==> config.mk <==
export PLATFORM = ihp-sg13g2
export DESIGN_NAME = pf_lanectrl_pause_ctrl
export DESIGN_NICKNAME = d
export VERILOG_FILES = /design/src/rtl/pf_lanectrl_pause_pkg.sv /design/src/rtl/pf_lanectrl_pause_ctrl_lane.sv /design/src/rtl/pf_lanectrl_pause_ctrl.sv
export SDC_FILE = /design/constraint.sdc
export NUM_CORES = 1
export LEC_CHECK = 0
export BUFFER_PORTS_ARGS = -buffer_cell sg13g2_buf_2
export CORE_MARGIN = 35
export CORE_UTILIZATION = 59
export DETAILED_ROUTE_END_ITERATION = 8
export PLACE_DENSITY_LB_ADDON = 0.05
export SLEW_MARGIN = 40
export SYNTH_ARGS = -nofsm -noshare
export SYNTH_HDL_FRONTEND = slang
export SYNTH_SLANG_ARGS = --single-unit
export TNS_END_PERCENT = 50
==> constraint.sdc <==
create_clock -name CLK -period 1.8 [get_ports CLK]
set_clock_uncertainty 0.1 [all_clocks]
set_input_delay 0.36 -clock CLK [delete_from_list [all_inputs] [get_ports CLK]]
set_output_delay 0.36 -clock CLK [all_outputs]
set_load 0.02 [all_outputs]
==> src/rtl/pf_lanectrl_pause_pkg.sv <==
// -----------------------------------------------------------------------------
// pf_lanectrl_pause_pkg
// Shared types and constants for the multi-lane HS_IO_CLK_PAUSE conditioner.
//   PAUSE_CNT_W  : width of the per-lane pause/gap counter
//   lane_state_e : per-lane FSM state (IDLE / ASSERT / HOLD / GAP)
//   is_pausing() : decode of the states during which the lane output is high
// -----------------------------------------------------------------------------
package pf_lanectrl_pause_pkg;

    localparam int PAUSE_CNT_W = 4;

    typedef enum logic [1:0] {
        ST_IDLE   = 2'd0,
        ST_ASSERT = 2'd1,
        ST_HOLD   = 2'd2,
        ST_GAP    = 2'd3
    } lane_state_e;

    function automatic logic is_pausing(input lane_state_e st);
        return (st == ST_ASSERT) || (st == ST_HOLD);
    endfunction

endpackage

==> src/rtl/pf_lanectrl_pause_ctrl_lane.sv <==
// -----------------------------------------------------------------------------
// pf_lanectrl_pause_lane
// One pause lane: synchroniser, min-width / min-gap FSM, counter, pending bit
// and the registered pause output.
// Optional feature: PF_LANECTRL_PAUSE_NEGEDGE_EN clocks the output flop on the
// falling edge of clk (half a cycle earlier, same widths).
// Ports:
//   clk         in   sole clock
//   rst         in   asynchronous active-high reset
//   pause_raw   in   raw pause request, asynchronous to clk
//   pause_sync  out  conditioned pause, registered
//   busy        out  lane FSM is not IDLE (combinational, registered by top)
//   stretch_det out  a request dropped before the minimum width (combinational)
// -----------------------------------------------------------------------------
module pf_lanectrl_pause_lane
    import pf_lanectrl_pause_pkg::*;
#(
    parameter int SYNC_STAGES = 2,
    parameter int MIN_PAUSE   = 2,
    parameter int MIN_GAP     = 1
) (
    input  logic clk,
    input  logic rst,
    input  logic pause_raw,
    output logic pause_sync,
    output logic busy,
    output logic stretch_det
);

    localparam logic [PAUSE_CNT_W-1:0] CNT_ONE     = PAUSE_CNT_W'(1);
    localparam logic [PAUSE_CNT_W-1:0] MIN_PAUSE_C = PAUSE_CNT_W'(MIN_PAUSE);
    localparam logic [PAUSE_CNT_W-1:0] MIN_GAP_C   = PAUSE_CNT_W'(MIN_GAP);

    // ---------------------------------------------------------------------
    // Synchroniser. The first flop is the metastability catcher and carries
    // the sync/keep attributes so tools keep it intact and place it tightly.
    // ---------------------------------------------------------------------
    (* async_reg = "true", keep = "true" *) logic sync_meta_q;
    logic s;

    // NOTE: every flop uses non-blocking assignment so all registers update
    // from the same pre-edge values, independent of process ordering.
    always_ff @(posedge clk or posedge rst) begin
        if (rst) sync_meta_q <= 1'b0;
        else     sync_meta_q <= pause_raw;
    end

    generate
        if (SYNC_STAGES == 1) begin : g_sync_one
            assign s = sync_meta_q;
        end else begin : g_sync_tail
            logic [SYNC_STAGES-2:0] tail_q;
            always_ff @(posedge clk or posedge rst) begin
                if (rst) begin
                    tail_q <= '0;
                end else begin
                    tail_q[0] <= sync_meta_q;
                    for (int i = 1; i < SYNC_STAGES - 1; i++) begin
                        tail_q[i] <= tail_q[i-1];
                    end
                end
            end
            assign s = tail_q[SYNC_STAGES-2];
        end
    endgenerate

    // ---------------------------------------------------------------------
    // FSM, counter and pending bit
    // ---------------------------------------------------------------------
    lane_state_e            state_q, state_d;
    logic [PAUSE_CNT_W-1:0] cnt_q, cnt_d;
    logic                   pending_q, pending_d;

    always_ff @(posedge clk or posedge rst) begin
        if (rst) begin
            state_q   <= ST_IDLE;
            cnt_q     <= '0;
            pending_q <= 1'b0;
        end else begin
            state_q   <= state_d;
            cnt_q     <= cnt_d;
            pending_q <= pending_d;
        end
    end

    // NOTE: every output of this block gets a default before the case, so no
    // path leaves a signal unassigned and no latch is inferred.
    always_comb begin
        state_d     = state_q;
        cnt_d       = cnt_q;
        pending_d   = pending_q;
        stretch_det = 1'b0;
        unique case (state_q)
            ST_IDLE: begin
                if (s) begin
                    state_d = ST_ASSERT;
                    cnt_d   = CNT_ONE;
                end
            end
            ST_ASSERT: begin
                if (cnt_q == MIN_PAUSE_C) begin
                    if (s) begin
                        state_d = ST_HOLD;
                    end else begin
                        state_d = ST_GAP;
                        cnt_d   = CNT_ONE;
                    end
                end else begin
                    cnt_d = cnt_q + CNT_ONE;
                    // Request already gone but the pulse is still short:
                    // the lane is stretching it.
                    if (!s) stretch_det = 1'b1;
                end
            end
            ST_HOLD: begin
                if (!s) begin
                    state_d = ST_GAP;
                    cnt_d   = CNT_ONE;
                end
            end
            ST_GAP: begin
                // Remember a request arriving during the gap so it is
                // replayed once the minimum low time has elapsed.
                if (s) pending_d = 1'b1;
                if (cnt_q == MIN_GAP_C) begin
                    if (pending_q || s) begin
                        state_d   = ST_ASSERT;
                        cnt_d     = CNT_ONE;
                        pending_d = 1'b0;
                    end else begin
                        state_d = ST_IDLE;
                    end
                end else begin
                    cnt_d = cnt_q + CNT_ONE;
                end
            end
            default: state_d = ST_IDLE;
        endcase
    end

    assign busy = (state_q != ST_IDLE);

    // ---------------------------------------------------------------------
    // Output flop: registered decode of the pausing states
    // ---------------------------------------------------------------------
    logic pause_sync_q, pause_sync_d;

    always_comb begin
        pause_sync_d = is_pausing(state_q);
    end

`ifdef PF_LANECTRL_PAUSE_NEGEDGE_EN
    always_ff @(negedge clk or posedge rst) begin
        if (rst) pause_sync_q <= 1'b0;
        else     pause_sync_q <= pause_sync_d;
    end
`else
    always_ff @(posedge clk or posedge rst) begin
        if (rst) pause_sync_q <= 1'b0;
        else     pause_sync_q <= pause_sync_d;
    end
`endif

    assign pause_sync = pause_sync_q;

endmodule

==> src/rtl/pf_lanectrl_pause_ctrl.sv <==
// -----------------------------------------------------------------------------
// pf_lanectrl_pause_ctrl
// Multi-lane HS_IO_CLK_PAUSE conditioner: per-lane synchronisation with
// minimum pause width and minimum inter-pause gap, sticky stretch flags and
// an aggregate busy flag.
// Optional feature: PF_LANECTRL_PAUSE_NEGEDGE_EN (falling-edge output flops,
// see pf_lanectrl_pause_lane). Flags and busy are always rising-edge.
// Ports:
//   CLK                   in   sole clock
//   RESET                 in   asynchronous active-high reset
//   HS_IO_CLK_PAUSE       in   [LANES] raw pause requests, asynchronous
//   STATUS_CLR            in   synchronous clear of PAUSE_STRETCHED
//   HS_IO_CLK_PAUSE_SYNC  out  [LANES] conditioned pause per lane
//   PAUSE_STRETCHED       out  [LANES] sticky: lane extended a short request
//   PAUSE_BUSY            out  registered OR of all lanes not IDLE
// -----------------------------------------------------------------------------
module pf_lanectrl_pause_ctrl
    import pf_lanectrl_pause_pkg::*;
#(
    parameter int LANES       = 4,
    parameter int SYNC_STAGES = 2,
    parameter int MIN_PAUSE   = 2,
    parameter int MIN_GAP     = 1
) (
    input  logic             CLK,
    input  logic             RESET,
    input  logic [LANES-1:0] HS_IO_CLK_PAUSE,
    input  logic             STATUS_CLR,
    output logic [LANES-1:0] HS_IO_CLK_PAUSE_SYNC,
    output logic [LANES-1:0] PAUSE_STRETCHED,
    output logic             PAUSE_BUSY
);

    generate
        if (LANES < 1 || LANES > 16 || SYNC_STAGES < 1 || SYNC_STAGES > 4 ||
            MIN_PAUSE < 1 || MIN_PAUSE > 15 || MIN_GAP < 1 || MIN_GAP > 15)
        begin : g_bad_param
            $fatal(1, "pf_lanectrl_pause_ctrl: parameter out of range");
        end
    endgenerate

    logic [LANES-1:0] lane_busy;
    logic [LANES-1:0] lane_stretch;

    generate
        for (genvar l = 0; l < LANES; l++) begin : g_lane
            pf_lanectrl_pause_lane #(
                .SYNC_STAGES (SYNC_STAGES),
                .MIN_PAUSE   (MIN_PAUSE),
                .MIN_GAP     (MIN_GAP)
            ) u_lane (
                .clk         (CLK),
                .rst         (RESET),
                .pause_raw   (HS_IO_CLK_PAUSE[l]),
                .pause_sync  (HS_IO_CLK_PAUSE_SYNC[l]),
                .busy        (lane_busy[l]),
                .stretch_det (lane_stretch[l])
            );
        end
    endgenerate

    logic [LANES-1:0] stretched_q, stretched_d;
    logic             busy_q, busy_d;

    always_comb begin
        // Set is OR-ed after the clear so a new stretch in the clear cycle wins.
        stretched_d = (stretched_q & ~{LANES{STATUS_CLR}}) | lane_stretch;
        busy_d      = |lane_busy;
    end

    always_ff @(posedge CLK or posedge RESET) begin
        if (RESET) begin
            stretched_q <= '0;
            busy_q      <= 1'b0;
        end else begin
            stretched_q <= stretched_d;
            busy_q      <= busy_d;
        end
    end

    assign PAUSE_STRETCHED = stretched_q;
    assign PAUSE_BUSY      = busy_q;

endmodule

==> impl_metrics.csv, run 1 <==
group,metric,value,unit
status,status,"finished, final reports clean",
layout,diodes,0,
sta,finalHoldViolCount,0,
sta,finalMaxSlewViolations,0,
clock_network,clk_path_buf_depth,2,
critical_path,critPathSlowestCell,"dfrbpq_1",
layout,drive_above_1_share,0.1069,
route,drtIter0Drc,118,
global_routing,antenna_found_initial,0,
route,vias_per_cell,6.300,
critical_path,worstPathRequired,1.79,ns
place,post_dp_cell_area,4329,sq um
logic_synthesis,syn-cell-area,4211,sq um
floorplanning,nWellTaps,0,
layout,nets,296,
global_routing,gr-usage-metal2,0.09429,
logic_synthesis,ys_types,29,
floorplanning,rows,21,
clock_network,cts_root_buf,"buf_4",
logic_synthesis,syn_inst,256,
route,finalWirelength,6.496,mm
critical_path,path_class,"reg2reg",
floorplanning,die-width,154.5,microns
logic_synthesis,synth_top_area_cell,"dfrbpq_1",
clock_network,numCtsBuffers,9,
logic_synthesis,synth_top_cell_area_share,0.5235,
run,maxCapViolCount,0,
clock_network,clock_sinks,45,
clock_network,cts_resized,0,
sta,setup_slack,0.6943,ns
logic_synthesis,synthTopCellsByCount,"45 x dfrbpq_1, 29 x o21ai_1, 22 x a21oi_1",
floorplanning,io_pins,16,
worst_hold_path,min_path_type,"reg2reg",
place,gp_congestion,0.4756,
critical_path,arrival,1.10,ns
floorplanning,fp.dieArea,23870,sq um
logic_synthesis,synthFlopType,"dfrbpq_1",
clock_network,cts-hold-fix-buffers,0,
place,portBuffers,15,
clock_network,htreeDepth,3,
clock_network,tritoncts,"built",
route,drc,0,
critical_path,cp-end-kind,"flip-flop",
sta,tns,0,ns
sta,min_period_over_period,0.6143,
global_routing,grt.busiest_layer,"Metal2",
logic_synthesis,synth.most_common_cell,"dfrbpq_1",
layout,syn2layout_area_growth,6.290,%
logic_synthesis,synth_area_leaders,"dfrbpq_1 52%, o21ai_1 6.2%, a21oi_1 4.7%, nand3_1 4.1%, nand2_1 2.9%",
floorplanning,fp.coreArea,6668,sq um
sta,worstMarginPinSlew,0.2282,ns
clock_network,path_clk_slew,0.05,ns
route,firstDrtPassIters,4,
global_routing,grt_use_total,0.03696,
layout,design_area,4476,sq um
logic_synthesis,seq_area_frac_synth,0.5235,
sta,rsz0062_at_grt,"false",
global_routing,gr-usage-metal3,0.05736,
clock_network,clk_latency,0.22,ns
critical_path,path_cells,"buf_1 -> xnor2_1 -> nor2b_1 -> o21ai_1 -> o21ai_1",
sta,maxSlewHeadroom,0.9090,
logic_synthesis,yosysWarningCount,1,
critical_path,cp-start-kind,"flip-flop",
global_routing,grt_max_degree,9,
global_routing,grt-ovfl-total,0,
critical_path,slowest_delay,0.22,ns
route,avgRoutedWirePerCell,22.40,microns
sta,drv_fanout,0,
sta,min_period,1.106,ns
global_routing,grt_pass1_wl,10.48,mm
power,power.density,787.6,nW/um^2
route,num_vias,1827,
global_routing,use_metal4,0,
place,hpwl,4.917,mm
critical_path,crit_path_max_fanout,8,
logic_synthesis,yosys_register_bits,45,
power,p_leak,155.2,nW
power,irDropWorstVdd,0.004872,V
floorplanning,die_h,154.5,microns
place,dp_slack,0.6720,ns
floorplanning,initial_utilization,0.6316,
clock_network,cts_setup_buffers,0,
sta,clock.fmax,0.9044,GHz
route,ant_nets,0,
critical_path,path_common_cell,"o21ai_1",
global_routing,grt_pass1_vias,1803,
logic_synthesis,syn_area_per_cell,16.45,sq um
sta,finalSetupViolCount,0,
logic_synthesis,synth.net_count,263,
[through the flow]
stage               total power [mW]  instances  hold WS (ns)    util
floorplan                      2.908        256       0.08358       -
global placement               3.119        278       0.08402  0.6493
detailed placement             3.143        278       0.08564  0.6493
CTS                            3.537        290       0.09743  0.6713
global route                   3.731        290       0.09410  0.6713
finish                         3.525        290       0.09610  0.6713
[critical path, delay by kind of cell (launching register included)]
family                    cells  cell delay (ns)
AOI/OAI and AO/OA             2             0.14
DFF                           1             0.22
and+or+nand+nor               1             0.18
buffers and inverters         1             0.19
xor gates and xnor gates      1             0.14
[where the power goes]
part           internal [mW]  total (mW)  switching, mW
clock network          0.189       0.400          0.211
logic                  0.470        1.09          0.622
registers               1.82        2.03          0.216
total                   2.48        3.53           1.05
[state kept, by name, indices dropped and copies added (netlist names)]
register / count
g_lane.u_lane.cnt_q: 16
g_lane.u_lane.state_q: 8
PAUSE_STRETCHED: 4
g_lane.u_lane.g_sync_tail.tail_q: 4
g_lane.u_lane.pause_sync: 4
g_lane.u_lane.pending_q: 4
g_lane.u_lane.sync_meta_q: 4
PAUSE_BUSY: 1
[final cells by class]
| class | count | area (sq um) |
|---|---|---|
| clock buffer | 9 | 130.6 |
| fill | 352 | 2192 |
| clock inverter | 3 | 16.33 |
| multi-input combinational | 182 | 1747 |
| sequential | 45 | 2205 |
| timing repair buffer | 39 | 312.1 |
| inverter | 12 | 65.32 |
[final timing paths]
kind                            slack [ns]                                    start                                       endpoint  depth (start not counted)
worst max-delay path                  0.69  g_lane[1].u_lane.state_q[1]$_DFFE_PP0P_          g_lane[1].u_lane.cnt_q[3]$_DFFE_PP0P_                          5
worst min-delay path                   0.1   g_lane[2].u_lane.sync_meta_q$_DFF_PP0_  g_lane[2].u_lane.g_sync_tail.tail_q$_DFF_PP0_                          0
worst max register to register        0.69  g_lane[1].u_lane.state_q[1]$_DFFE_PP0P_          g_lane[1].u_lane.cnt_q[3]$_DFFE_PP0P_                          5
worst min register to register         0.1   g_lane[2].u_lane.sync_meta_q$_DFF_PP0_  g_lane[2].u_lane.g_sync_tail.tail_q$_DFF_PP0_                          0
max in group asynchronous             0.91                                    RESET  g_lane[0].u_lane.g_sync_tail.tail_q$_DFF_PP0_                          4
min in group asynchronous             0.34                                    RESET  g_lane[1].u_lane.g_sync_tail.tail_q$_DFF_PP0_                          2
[logic make-up after synthesis]
kind of cell / count (synthesis) / share of synthesized area
AO/OA/AOI/OAI: 65 / 0.1503
XOR/XNOR: 9 / 0.03102
buffers and inverters: 29 / 0.06161
flip-flops: 45 / 0.5235
AND/OR/NAND/NOR: 108 / 0.2335
[placed cells by master, fill, tap and decap left out]
cell type	instances
a21o_1	6
a21oi_1	22
a221oi_1	2
a22oi_1	6
and2_1	7
and3_1	1
buf_1	23
buf_2	16
buf_4	9
dfrbpq_1	45
inv_1	15
nand2_1	17
nand2b_1	10
nand3_1	19
nand3b_1	6
nand4_1	2
nor2_1	17
nor2_2	4
nor2b_1	9
nor3_1	8
nor3_2	1
nor4_1	2
nor4_2	1
o21ai_1	29
or2_1	3
or4_1	1
xnor2_1	4
xor2_1	5
[layer usage]
metal	vias to the layer above	wire, microns
Metal1	982	-
Metal2	830	3597
Metal3	15	2850
Metal4	0	48
Metal5	-	0
No activity file was read; power rests on OpenSTA's default activity.
==> run 2: changes to the inputs <==
ABC_AREA = 1   (was not set)
CORE_UTILIZATION = 60   (was 59)
clock period = 1.1 ns   (was 1.8 ns; I/O delays follow)
==> impl_metrics.csv, run 2 <==
group,metric,value,unit
logic_synthesis,ys_types,24,
floorplanning,fp.coreArea,7185,sq um
floorplanning,nWellTaps,0,
floorplanning,fp.dieArea,24530,sq um
clock_network,cts_root_buf,"buf_4",
critical_path,path_common_cell,"nand2_1",
clock_network,cts_resized,0,
worst_hold_path,hp-start,"g_lane[0].u_lane.sync_meta_q$_DFF_PP0_",
clock_network,cts_setup_buffers,0,
route,num_vias,2009,
critical_path,arrival,0.99,ns
global_routing,antenna_found_initial,0,
power,p_leak,169.6,nW
global_routing,grt_max_degree,9,
layout,largest_register,"g_lane.u_lane.cnt_q",
clock_network,path_clk_slew,0.05,ns
sta,clock.fmax,1.019,GHz
sta,drv_fanout,0,
route,avgRoutedWirePerCell,19.42,microns
critical_path,r2r_setup_slack,0.12,ns
route,ant_nets,0,
sta,holdWs,0.09343,ns
floorplanning,die-width,156.6,microns
global_routing,grt_pass1_wl,11.04,mm
sta,finalMaxSlewViolations,0,
logic_synthesis,synthTopCellsByCount,"71 x nand2_1, 45 x dfrbpq_1, 30 x inv_1",
sta,finalSetupViolCount,0,
critical_path,path_class,"reg2reg",
worst_hold_path,min_path_type,"reg2reg",
layout,final_common_cell,"nand2_1",
global_routing,grt-ovfl-total,0,
sta,min_period_over_period,0.8921,
sta,setup_slack,0.1187,ns
floorplanning,rows,22,
sta,maxSlewHeadroom,0.9213,
sta,finalHoldViolCount,0,
logic_synthesis,yosysWarningCount,1,
route,drtIter0Drc,155,
clock_network,clk_latency,0.23,ns
status,status,"finished, final reports clean",
place,gp_congestion,0.4719,
logic_synthesis,synthFlopType,"dfrbpq_1",
layout,drive_above_1_share,0.2678,
logic_synthesis,seq_area_frac_synth,0.4898,
critical_path,critPathLaunch,"g_lane[1].u_lane.state_q[0]$_DFFE_PP0P_",
route,vias_per_cell,5.724,
route,finalWirelength,6.815,mm
floorplanning,io_pins,16,
logic_synthesis,syn-cell-area,4502,sq um
critical_path,critPathSlowestCell,"dfrbpq_1",
logic_synthesis,yosys_register_bits,45,
layout,layout_common_cells,"71 x nand2_1, 45 x dfrbpq_1, 32 x inv_1, 27 x nand2_2, 23 x nor2_1",
clock_network,htreeDepth,3,
power,power.density,1259,nW/um^2
clock_network,numCtsBuffers,9,
sta,tns,0,ns
clock_network,cts-hold-fix-buffers,4,
power,irDropWorstVdd,0.01362,V
critical_path,cp-start-kind,"flip-flop",
critical_path,path_cells,"inv_2 -> nand2_1 -> inv_1 -> nand2_1 -> nand2_1 -> a21oi_1 -> nand2_1",
place,portBuffers,15,
logic_synthesis,syn_area_per_cell,14.25,sq um
critical_path,crit_family,"simple AND/OR/NAND/NOR gates",
logic_synthesis,synth.net_count,323,
logic_synthesis,synth_top_cell_area_share,0.4898,
logic_synthesis,synth_top_area_cell,"dfrbpq_1",
layout,largest_register_ffs,16,
critical_path,crit_buf_inv,2,
floorplanning,die_h,156.6,microns
global_routing,grt_pass1_vias,1981,
logic_synthesis,synth_area_leaders,"dfrbpq_1 49%, nand2_1 11%, nand2_2 6.5%, nor2_1 3.7%, a21oi_1 3.6%",
critical_path,r2r-start,"g_lane[1].u_lane.state_q[0]$_DFFE_PP0P_",
sta,worstMarginPinSlew,0.1973,ns
layout,diodes,0,
place,dp_slack,0.1394,ns
logic_synthesis,synth.most_common_cell,"nand2_1",
layout,largest_registers,"g_lane.u_lane.cnt_q x16, g_lane.u_lane.state_q x8",
layout,syn2layout_area_growth,9.714,%
clock_network,clock_sinks,45,
place,hpwl,5.328,mm
critical_path,slowest_delay,0.26,ns
critical_path,worstPathRequired,1.11,ns
clock_network,clk_path_buf_depth,2,
critical_path,cp-end-kind,"flip-flop",
logic_synthesis,syn_inst,316,
clock_network,tritoncts,"built",
global_routing,grt_use_total,0.03882,
sta,rsz0062_at_grt,"false",
critical_path,crit_path_max_fanout,6,
layout,nets,357,
sta,min_period,0.9813,ns
route,firstDrtPassIters,4,
floorplanning,initial_utilization,0.6265,
route,drc,0,
run,maxCapViolCount,0,
run 2: area by class of cell:
class / instances / area [sq um]
Clock inverter: 3 / 16.33
Clock buffer: 9 / 130.6
Sequential cell: 45 / 2205
Fill cell: 359 / 2246
Timing Repair Buffer: 27 / 317.5
Inverter: 45 / 277.6
Multi-Input combinational cell: 222 / 1992
run 2: cell families (layout without fill, tap and decap cells):
family	after synthesis	count (layout)	synth area share
flip-flops	45	45	0.4898
buffers and inverters	49	84	0.06772
AND/OR/NAND/NOR	179	179	0.3475
AO/OA/AOI/OAI	43	43	0.09507
run 2: per-layer routing:
metal	vias up	track usage	wire, microns
Metal1	1098	-	-
Metal2	885	0.09923	3753
Metal3	26	0.06016	2953
Metal4	0	0	108
Metal5	-	0	0
run 2: power breakdown:
part | internal, mW | switching (mW) | total (mW)
clock | 0.309 | 0.359 | 0.668
sequential | 3.03 | 0.414 | 3.45
combinational | 0.842 | 1.26 | 2.10
total | 4.19 | 2.03 | 6.22
run 2: through the flow:
| stage | util | instance area [sq um] | instances | power [mW] |
|---|---|---|---|---|
| after floorplan | - | 4503 | 316 | 5.036 |
| final | 0.6874 | 4939 | 351 | 6.217 |
| after detailed placement | 0.6578 | 4727 | 335 | 5.571 |
| after global placement | 0.6578 | 4727 | 335 | 5.519 |
| after global routing | 0.6874 | 4939 | 351 | 6.598 |
| after CTS | 0.6874 | 4939 | 351 | 6.244 |
run 2: worst reg2reg max path, stage by stage, from the launching register on:
cell      delay [ns]
dfrbpq_1        0.26
inv_2           0.06
nand2_1         0.10
inv_1           0.05
nand2_1         0.04
nand2_1         0.10
a21oi_1         0.09
nand2_1         0.06
run 2: path summary, 6_finish.rpt:
path / endpoint / cells past startpoint
worst max register to register: g_lane[1].u_lane.cnt_q[3]$_DFFE_PP0P_ / 7
worst max-delay path: g_lane[1].u_lane.cnt_q[3]$_DFFE_PP0P_ / 7
worst min register to register: g_lane[0].u_lane.g_sync_tail.tail_q$_DFF_PP0_ / 0
min in group asynchronous: g_lane[1].u_lane.pause_sync$_DFF_PP0_ / 2
max in group asynchronous: g_lane[3].u_lane.cnt_q[3]$_DFFE_PP0P_ / 3
worst min-delay path: g_lane[0].u_lane.g_sync_tail.tail_q$_DFF_PP0_ / 0
==> run 3: changes to the inputs <==
HOLD_SLACK_MARGIN = 0.15   (was not set)
==> impl_metrics.csv, run 3 (same netlist as run 2, synthesis figures left out) <==
group,metric,value,unit
status,status,"finished, final reports clean",
layout,largest_register,"g_lane.u_lane.cnt_q",
critical_path,crit_path_max_fanout,6,
clock_network,clk_path_buf_depth,2,
layout,drive_above_1_share,0.2640,
layout,layout_common_cells,"71 x nand2_1, 45 x dfrbpq_1, 32 x inv_1, 27 x nand2_2, 23 x nor2_1",
clock_network,numCtsBuffers,9,
floorplanning,io_pins,16,
place,gp_congestion,0.4719,
clock_network,clk_latency,0.23,ns
sta,min_period,0.9940,ns
route,firstDrtPassIters,4,
sta,finalHoldViolCount,0,
floorplanning,die_h,156.6,microns
sta,tns,0,ns
layout,largest_register_ffs,16,
floorplanning,fp.coreArea,7185,sq um
floorplanning,initial_utilization,0.6265,
layout,syn2layout_area_growth,11.53,%
power,fin_total_pwr,6.224,mW
sta,finalMaxSlewViolations,0,
place,dp_cells,335,
sta,holdWs,0.1719,ns
floorplanning,die-width,156.6,microns
global_routing,grt_use_total,0.03910,
clock_network,htreeDepth,3,
floorplanning,fp.dieArea,24530,sq um
critical_path,worstPathRequired,1.11,ns
layout,diodes,0,
critical_path,cp-end-kind,"flip-flop",
sta,worstMarginPinSlew,0.1973,ns
sta,maxSlewHeadroom,0.9213,
sta,finalSetupViolCount,0,
critical_path,arrival,1.01,ns
place,dp_slack,0.1394,ns
route,finalWirelength,6.836,mm
route,drtIter0Drc,153,
route,ant_nets,0,
sta,min_period_over_period,0.9036,
clock_network,path_clk_slew,0.05,ns
sta,setup_slack,0.1060,ns
power,p_leak,166.9,nW
power,irDropWorstVdd,0.007431,V
route,vias_per_cell,5.663,
layout,instances_no_fill,356,
run,maxCapViolCount,0,
worst_hold_path,min_path_type,"in2async",
sta,clock.fmax,1.006,GHz
critical_path,cp-start-kind,"flip-flop",
place,portBuffers,15,
clock_network,cts_root_buf,"buf_4",
place,hpwl,5.328,mm
layout,final_common_cell,"nand2_1",
power,power.density,1240,nW/um^2
clock_network,clock_sinks,45,
floorplanning,nWellTaps,0,
sta,rsz0062_at_grt,"false",
floorplanning,rows,22,
route,avgRoutedWirePerCell,19.20,microns
clock_network,tritoncts,"built",
global_routing,grt_max_degree,9,
global_routing,grt_pass1_wl,11.14,mm
route,num_vias,2016,
route,drc,0,
critical_path,path_class,"reg2reg",
layout,nets,362,
sta,drv_fanout,0,
layout,largest_registers,"g_lane.u_lane.cnt_q x16, g_lane.u_lane.state_q x8",
global_routing,antenna_found_initial,0,
global_routing,grt-ovfl-total,0,
global_routing,grt_pass1_vias,2004,
## run 3: cell count changes in the layout (fill, tap and decap cells not counted)
cell / previous run / this run
dlygate4sd3_1: 4 / 9
## run 3: through the flow
| stage | cell area [sq um] | utilization |
|---|---|---|
| floorplan | 4503 | - |
| global placement | 4727 | 0.6578 |
| detailed placement | 4727 | 0.6578 |
| CTS | 5020 | 0.6987 |
| global route | 5020 | 0.6987 |
| finish | 5020 | 0.6987 |
## run 3: worst paths after layout
check / startpoint / to / slack (ns) / cells after the start
max in group asynchronous: RESET / g_lane[3].u_lane.cnt_q[3]$_DFFE_PP0P_ / 0.47 / 3
worst max-delay path: g_lane[1].u_lane.state_q[0]$_DFFE_PP0P_ / g_lane[1].u_lane.cnt_q[3]$_DFFE_PP0P_ / 0.11 / 7
min in group CLK: PAUSE_STRETCHED[2]$_DFF_PP0_ / PAUSE_STRETCHED[2]$_DFF_PP0_ / 0.19 / 2
worst min-delay path: RESET / g_lane[1].u_lane.pause_sync$_DFF_PP0_ / 0.17 / 2
worst max register to register: g_lane[1].u_lane.state_q[0]$_DFFE_PP0P_ / g_lane[1].u_lane.cnt_q[3]$_DFFE_PP0P_ / 0.11 / 7
worst min register to register: PAUSE_STRETCHED[2]$_DFF_PP0_ / PAUSE_STRETCHED[2]$_DFF_PP0_ / 0.19 / 2
## run 3: metal layers
metal | global-route usage | up-vias | routed length [microns]
Metal3 | 0.06031 | 30 | 2963
Metal1 | - | 1107 | -
Metal4 | 0 | 0 | 114
Metal5 | 0 | - | 0
Metal2 | 0.1003 | 879 | 3758
## run 3: repair_timing
| action | CTS | global route |
|---|---|---|
| hold buffers | 9 | 0 |
| gates resized for setup | 0 | 0 |
| endpoints found under the hold margin | 12 | 0 |
| setup buffers | 0 | 0 |
## run 3: final cells by class
cell class	count	area (sq um)
Inverter	45	277.6
Clock buffer	9	130.6
Timing Repair Buffer	32	399.2
Fill cell	352	2165
Multi-Input combinational cell	222	1992
Sequential cell	45	2205
Clock inverter	3	16.33
## run 3: power by group
part,internal (mW),switching [mW]
registers,3.03,0.414
logic,0.852,1.26
clock network,0.309,0.356
## run 3: worst max-delay path: stages (launching register included)
cell	delay, ns
dfrbpq_1	0.26
inv_2	0.06
nand2_1	0.10
inv_1	0.05
nand2_1	0.04
nand2_1	0.10
a21oi_1	0.10
nand2_1	0.06
